### config.mk
export PLATFORM = ihp-sg13g2
export DESIGN_NAME = quant_tile_sched
export DESIGN_NICKNAME = d
export VERILOG_FILES = /design/src/rtl/qgemm_sched_pkg.sv /design/src/rtl/rr_arb2.sv /design/src/rtl/quant_tile_sched.sv
export SDC_FILE = /design/constraint.sdc
export NUM_CORES = 1
export LEC_CHECK = 0
export BUFFER_PORTS_ARGS = -buffer_cell sg13g2_buf_2
export CELL_PAD_IN_SITES_DETAIL_PLACEMENT = 1
export CELL_PAD_IN_SITES_GLOBAL_PLACEMENT = 1
export CORE_AREA = 17 17 530 533
export DETAILED_ROUTE_END_ITERATION = 10
export DIE_AREA = 0 0 547 550
export GPL_TIMING_DRIVEN = 0
export PLACE_DENSITY = 0.44
export SLEW_MARGIN = 20
export SYNTH_ARGS = -nofsm -noshare
export SYNTH_HDL_FRONTEND = slang
export SYNTH_SLANG_ARGS = --single-unit
export TNS_END_PERCENT = 30
### constraint.sdc
create_clock -name clk -period 1.5 [get_ports clk]
set_input_delay 0.3 -clock clk [delete_from_list [all_inputs] [get_ports clk]]
set_output_delay 0.3 -clock clk [all_outputs]
set_load 0.05 [all_outputs]
### src/rtl/qgemm_sched_pkg.sv
`default_nettype none
// ============================================================================
// Module      : qgemm_sched_pkg
// Description : Shared types and constant helpers for the quantize tile
//               scheduler. It holds the scheduler state encoding, the
//               requester index constants and the beat-count derivation
//               helpers.
// Revision    : 1.0 - initial release
// ============================================================================
package qgemm_sched_pkg;

  // Requester indices. A feeds the A-operand path and B feeds the B-operand path.
  localparam int unsigned REQ_A = 0;
  localparam int unsigned REQ_B = 1;

  typedef enum logic [2:0] {
    ST_IDLE  = 3'd0,
    ST_START = 3'd1,
    ST_FILL  = 3'd2,
    ST_SCALE = 3'd3,
    ST_EMIT  = 3'd4,
    ST_NEXT  = 3'd5
  } sched_state_e;

  function automatic int unsigned clog2_f(input int unsigned v);
    int unsigned r;
    r = 0;
    while ((64'd1 << r) < 64'(v)) r++;
    return r;
  endfunction

  // Number of stream beats needed to move one MAT x MAT tile.
  function automatic int unsigned in_beats_f(input int unsigned mat,
                                             input int unsigned lanes);
    return (mat * mat + lanes - 1) / lanes;
  endfunction

  // Counter width able to hold beat index IN_BEATS-1. It is never narrower than 1 bit.
  function automatic int unsigned beat_cnt_w_f(input int unsigned beats);
    return (beats > 1) ? clog2_f(beats) : 1;
  endfunction

endpackage
`default_nettype wire

### src/rtl/rr_arb2.sv
`default_nettype none
// ============================================================================
// Module      : rr_arb2
// Description : Two-way round-robin picker. When both requests are active,
//               the requester at the pointer wins. Otherwise the only
//               active requester wins. The pointer flips on each
//               completion strobe.
// Ports       : clk, rst        - clock and synchronous active-high reset
//               req_i[1:0]      - request vector
//               advance_i       - completion strobe that flips the pointer
//               grant_o         - index of the winning requester
//               any_o           - at least one request is active
// Revision    : 1.0 - initial release
// ============================================================================
module rr_arb2
  import qgemm_sched_pkg::*;
(
  input  logic       clk,
  input  logic       rst,
  input  logic [1:0] req_i,
  input  logic       advance_i,
  output logic       grant_o,
  output logic       any_o
);

  logic ptr_q;

  assign grant_o = req_i[ptr_q] ? ptr_q : ~ptr_q;
  assign any_o   = |req_i;

  always_ff @(posedge clk) begin
    if (rst) begin
      ptr_q <= 1'(REQ_A);
    end else if (advance_i) begin
      ptr_q <= ~ptr_q;
    end
  end

endmodule
`default_nettype wire

### src/rtl/quant_tile_sched.sv
`default_nettype none
// ============================================================================
// Module      : quant_tile_sched
// Description : Shares one quantize tile engine between two requesters.
//               Jobs of N tiles are granted round-robin. For each tile the
//               engine is started once, and the scheduler then routes the
//               input stream (FILL), the scale handshake (SCALE) and the
//               output stream (EMIT) to the owner. It signals done after the
//               last tile. All routing is combinational pass-through.
// Optional    : QSCHED_STALL_CNT_EN adds stall_cnt_o, a saturating count of
//               owner stall cycles in FILL (no input valid) and in EMIT
//               (no output ready).
// Ports       : req_valid_i/req_ntiles_i/req_ready_o - job request and accept
//               done_o, owner_o, busy_o              - job status
//               s_valid_i/s_ready_o/s_data_i         - per-requester input
//               qa_*                                 - engine side
//               scl_valid_o/scl_ready_i              - routed scale handshake
//               m_valid_o/m_ready_i                  - routed output stream
// Revision    : 1.0 - initial release
// ============================================================================
module quant_tile_sched
  import qgemm_sched_pkg::*;
#(
  parameter int unsigned LANES_NUM  = 16,
  parameter int unsigned MAT_SIZE   = 16,
  parameter int unsigned FP_DATA_W  = 32,
  parameter int unsigned TILE_CNT_W = 8
) (
  input  logic                              clk,
  input  logic                              rst,
  input  logic [1:0]                        req_valid_i,
  input  logic [2*TILE_CNT_W-1:0]           req_ntiles_i,
  output logic [1:0]                        req_ready_o,
  output logic [1:0]                        done_o,
  output logic                              owner_o,
  output logic                              busy_o,
  input  logic [1:0]                        s_valid_i,
  output logic [1:0]                        s_ready_o,
  input  logic [2*LANES_NUM*FP_DATA_W-1:0]  s_data_i,
  output logic                              qa_start_o,
  output logic                              qa_s_valid_o,
  input  logic                              qa_s_ready_i,
  output logic [LANES_NUM*FP_DATA_W-1:0]    qa_s_data_o,
  input  logic                              qa_scl_valid_i,
  output logic                              qa_scl_ready_o,
  input  logic                              qa_m_valid_i,
  output logic                              qa_m_ready_o,
  output logic [1:0]                        scl_valid_o,
  input  logic [1:0]                        scl_ready_i,
  output logic [1:0]                        m_valid_o,
  input  logic [1:0]                        m_ready_i
`ifdef QSCHED_STALL_CNT_EN
  ,
  output logic [31:0]                       stall_cnt_o
`endif
);

  localparam int unsigned IN_BEATS = in_beats_f(MAT_SIZE, LANES_NUM);
  localparam int unsigned BEAT_W   = beat_cnt_w_f(IN_BEATS);
  localparam int unsigned DATA_W   = LANES_NUM * FP_DATA_W;
  localparam logic [BEAT_W-1:0] LAST_BEAT = BEAT_W'(IN_BEATS - 1);

  sched_state_e            state_q, state_d;
  logic                    owner_q, owner_d;
  logic [TILE_CNT_W-1:0]   remaining_q, remaining_d;
  logic [BEAT_W-1:0]       beat_q, beat_d;

  logic                    grant;
  logic                    any_req;
  logic                    job_done;
  logic [TILE_CNT_W-1:0]   ntiles_grant;

  rr_arb2 u_arb (
    .clk       (clk),
    .rst       (rst),
    .req_i     (req_valid_i),
    .advance_i (job_done),
    .grant_o   (grant),
    .any_o     (any_req)
  );

  assign ntiles_grant = grant ? req_ntiles_i[REQ_B*TILE_CNT_W +: TILE_CNT_W]
                              : req_ntiles_i[REQ_A*TILE_CNT_W +: TILE_CNT_W];

  always_comb begin
    state_d        = state_q;
    owner_d        = owner_q;
    remaining_d    = remaining_q;
    beat_d         = beat_q;
    req_ready_o    = '0;
    done_o         = '0;
    qa_start_o     = 1'b0;
    qa_s_valid_o   = 1'b0;
    s_ready_o      = '0;
    qa_scl_ready_o = 1'b0;
    scl_valid_o    = '0;
    qa_m_ready_o   = 1'b0;
    m_valid_o      = '0;
    job_done       = 1'b0;

    case (state_q)
      ST_IDLE: begin
        // A grant made while reset is asserted would be thrown away, so the
        // accept pulse is not shown to the requester during reset.
        if (any_req && !rst) begin
          req_ready_o[grant] = 1'b1;
          owner_d            = grant;
          remaining_d        = ntiles_grant;
          if (ntiles_grant == '0) begin
            done_o[grant] = 1'b1;
            job_done      = 1'b1;
          end else begin
            state_d = ST_START;
          end
        end
      end
      ST_START: begin
        qa_start_o = 1'b1;
        beat_d     = '0;
        state_d    = ST_FILL;
      end
      ST_FILL: begin
        qa_s_valid_o       = s_valid_i[owner_q];
        s_ready_o[owner_q] = qa_s_ready_i;
        if (s_valid_i[owner_q] && qa_s_ready_i) begin
          if (beat_q == LAST_BEAT) begin
            beat_d  = '0;
            state_d = ST_SCALE;
          end else begin
            beat_d = beat_q + BEAT_W'(1);
          end
        end
      end
      ST_SCALE: begin
        scl_valid_o[owner_q] = qa_scl_valid_i;
        qa_scl_ready_o       = scl_ready_i[owner_q];
        if (qa_scl_valid_i && scl_ready_i[owner_q]) begin
          state_d = ST_EMIT;
        end
      end
      ST_EMIT: begin
        m_valid_o[owner_q] = qa_m_valid_i;
        qa_m_ready_o       = m_ready_i[owner_q];
        if (qa_m_valid_i && m_ready_i[owner_q]) begin
          if (beat_q == LAST_BEAT) begin
            beat_d  = '0;
            state_d = ST_NEXT;
          end else begin
            beat_d = beat_q + BEAT_W'(1);
          end
        end
      end
      ST_NEXT: begin
        remaining_d = remaining_q - TILE_CNT_W'(1);
        if (remaining_q == TILE_CNT_W'(1)) begin
          // A job cut short by reset must never report completion.
          done_o[owner_q] = !rst;
          job_done        = !rst;
          state_d         = ST_IDLE;
        end else begin
          state_d = ST_START;
        end
      end
      default: state_d = ST_IDLE;
    endcase
  end

  always_ff @(posedge clk) begin
    if (rst) begin
      state_q     <= ST_IDLE;
      owner_q     <= 1'b0;
      remaining_q <= '0;
      beat_q      <= '0;
    end else begin
      state_q     <= state_d;
      owner_q     <= owner_d;
      remaining_q <= remaining_d;
      beat_q      <= beat_d;
    end
  end

  assign owner_o = owner_q;
  assign busy_o  = (state_q != ST_IDLE);

  // The data bus is held at zero outside FILL, so idle and reset present a
  // quiet bus to the engine.
  assign qa_s_data_o = (state_q != ST_FILL) ? '0 :
                       owner_q ? s_data_i[REQ_B*DATA_W +: DATA_W]
                               : s_data_i[REQ_A*DATA_W +: DATA_W];

`ifdef QSCHED_STALL_CNT_EN
  logic [31:0] stall_q;
  logic        stall_inc;

  assign stall_inc = ((state_q == ST_FILL) && !s_valid_i[owner_q]) ||
                     ((state_q == ST_EMIT) && !m_ready_i[owner_q]);

  always_ff @(posedge clk) begin
    if (rst) begin
      stall_q <= '0;
    end else if (stall_inc && (stall_q != '1)) begin
      stall_q <= stall_q + 32'd1;
    end
  end

  assign stall_cnt_o = stall_q;
`else
  // This build has no stall counter.
`endif

endmodule
`default_nettype wire

==> run metrics <==
dpl cells=3,677; Layout Nets=just under 5k; CTS tree=built; top cells by area, synth=a21oi_1 (28%), and2_1 (28%), nor2_1 (23%), buf_1 (4.9%), dfrbpq_1 (4.9%); synth warn=1; Post-Syn Area=17,000 um2; FP Rows=136; PwrDens=302 nW/um2; most common cell in the synthesized netlist=nor2_1; n_taps=0; Metal2 layer wirelength in the final routing=roughly 120,000 um; path depth of the worst reg2reg path=10; Lkg Pwr=13.7 uW; Crit path required time=1.20 ns; min setup slack post-route=-0.294 ns; Final ANT Viol Nets=0; RR Endpoint=remaining_q[7]; GRT Total Usage=between 10% and 20%; Worst Setup SP=state_q[1]; drt drc=0; via/cell ratio=roughly 5.9; HPWL Detailed=between 200,000 and 300,000 um; routed wl Metal4=14,200 um; Die W=approximately 550 um; final setup fails=about 520; Final Skew=0.00143 ns; Least-Margin Pin Slew=0.298 ns; kind of critical path=reg -> out; initial antenna violation count=57; post-layout util=18.4%; flop-to-flop setup slack=0.09 ns; share of cells above drive strength 1=67.3%; post-synth top area share=27.8%; hold crit path type=reg -> reg; top fanout value on the critical path=8; Slew HR=88.1%; Yosys reg bits=17; Mean Syn Cell Area=between 8 and 9 um2; post-cts hold buffer count=0; post-DR wirelength/cell=70.9 um; outcome=finished, violations left; R2R Path Start=state_q[1]; Startpoint Class=flip-flop; CTS Buffer Depth=2; Clock transition at path regs=0.02 ns; min cycle time layout=1.79 ns; die height=550 um; first-pass GRT wire length=317,000 um; Yosys cell types=32; Final Non-Filler Cells=3,796; Metal3 WL=132,000 um; max-fanout violation count=1; clk sinks=17; Area Growth Syn to Fin=185%; IO Count=1,581; most instantiated cells after synthesis=nor2_1 (529), a21oi_1 (523), and2_1 (521), buf_1 (116), buf_2 (68); number of global-route vias before repair=22.5k; total power=between 10,000 and 15,000 uW; global route overflow=0; RSZ-0062 raised after global routing=yes; Clock Latency Late Sink=0.13 ns; Slew Limit Fails=0; Die ar.=301,000 um2; drt pass-1 iters=5; failing checks=max-fanout violations, negative setup slack; f_max=roughly 560 MHz; Worst Setup End Kind=output port; CP endpoint=qa_s_data_o[75]; DRT iter0 DRCs=about 2.0k; H-tree Lvls=2; total CTS buffers=5; DR vias=between 20k and 25k; Seq/Total Area, Yosys=4.89%; largest area contributor in the netlist=a21oi_1; port bufs=between 1.5k and 2k; maximum VDD drop=~3000 uV; final period utilization=120%; largest net degree at the start of global routing=9; Initial Utilization=6.47%; WP data arrival=1.49 ns; root buffer cell=buf_16; GPL Wtd Cong=just over 0.7; max cap viols=0; Post-Route WL=between 200,000 and 300,000 um; Top FF cell, synth=dfrbpq_1; Gate Count Post-Synth=1,900; Core Area=between 200,000 and 300,000 um2; Hold Fails Final Rpt=0
critical path, cell delays in order, from the launching register on:
cell and delay, ns:
dfrbpq_2 0.19, buf_8 0.07, nor2b_2 0.09, buf_2 0.08, nand2_2 0.09, buf_16 0.12, buf_8 0.08, buf_16 0.07
buf_16 0.08, buf_2 0.09, buf_4 0.11, nor2_1 0.09, buf_2 0.19
cell families after synthesis:
group / Yosys count / share of synthesized area (%)
other: 1 / 0.0426
DFF: 17 / 4.89
xor gates and xnor gates: 1 / 0.0852
AOI/OAI and AO/OA: 548 / 29.5
and+or+nand+nor: 1114 / 54.1
muxes: 14 / 1.49
buffers and inverters: 205 / 9.93
sequential cells by signal, indices dropped and copies added, names as in the netlist:
register and cells:
u_arb.ptr_q 1, remaining_q 8, beat_q 4, owner_o 1, state_q 3
layout make-up:
cell class / instances / area [um2]
Inverter: 13 / 88.9
Multi-Input combinational cell: 1677 / 17000
Clock inverter: 3 / 16.3
Antenna cell: 6 / 32.7
Sequential cell: 17 / 840
Timing Repair Buffer: 1877 / 26000
Tie cell: 17 / 123
Clock buffer: 5 / 227
Fill cell: 20267 / 215000
Buffer: 181 / 4220
layer usage:
layer   GRT usage, %  share of wire, %
Metal2          23.0                45
Metal3          19.1                49
Metal4          1.24               5.3
Metal5         0.275              0.83
timing repair:
item	4_1_cts	5_1_grt
setup buffers	46	71
endpoints found under the setup margin	533	526
pin swaps	103	160
gates cloned	0	0
gates resized for setup	1371	613
power by group:
part           switching (uW)  internal, uW  total, uW
sequential               18.1           661        679
clock                     181           491        685
combinational            7090          6190      13300
total                    7290          7340      14600
stage by stage:
step	worst slack (ns)	setup TNS [ns]	cell area, um2	hold slack, ns
6_report	-0.294	-95.58	48500	0.310
5_1_grt	-0.420	-168.36	48500	0.329
4_1_cts	-0.386	-158.50	42800	0.306
3_5_place_dp	-2.43	-925.83	33300	0.300
3_3_place_gp	-0.874	-258.53	32000	0.299
2_1_floorplan	-0.0704	-8.92	17600	0.276
placed cells by master (no fill, tap or decap), types with 6 or more instances in the layout:
| cell | n |
|---|---|
| inv_1 | 14 |
| nor3_1 | 6 |
| a221oi_1 | 7 |
| buf_1 | 118 |
| and2_2 | 25 |
| buf_8 | 408 |
| mux2_1 | 14 |
| nor4_1 | 7 |
| nor2_1 | 159 |
| and2_1 | 496 |
| o21ai_1 | 10 |
| buf_16 | 152 |
| tiehi | 17 |
| dfrbpq_1 | 13 |
| buf_2 | 1289 |
| nand3_1 | 6 |
| nand4_1 | 6 |
| nor2_2 | 371 |
| a21oi_2 | 195 |
| antennanp | 6 |
| nand2_1 | 12 |
| a21oi_1 | 328 |
| buf_4 | 96 |
how the worst min path moves through the flow:
stage,from,endpoint,slack [ns],cells past startpoint
after CTS,beat_q[3],beat_q[3],0.31,2
after global placement,beat_q[3],beat_q[3],0.30,2
final,beat_q[3],beat_q[3],0.31,2
after detailed placement,beat_q[3],beat_q[3],0.30,2
after floorplan,beat_q[3],beat_q[3],0.28,2
after global routing,beat_q[3],beat_q[3],0.33,2
(Power assumes the default switching activity.)
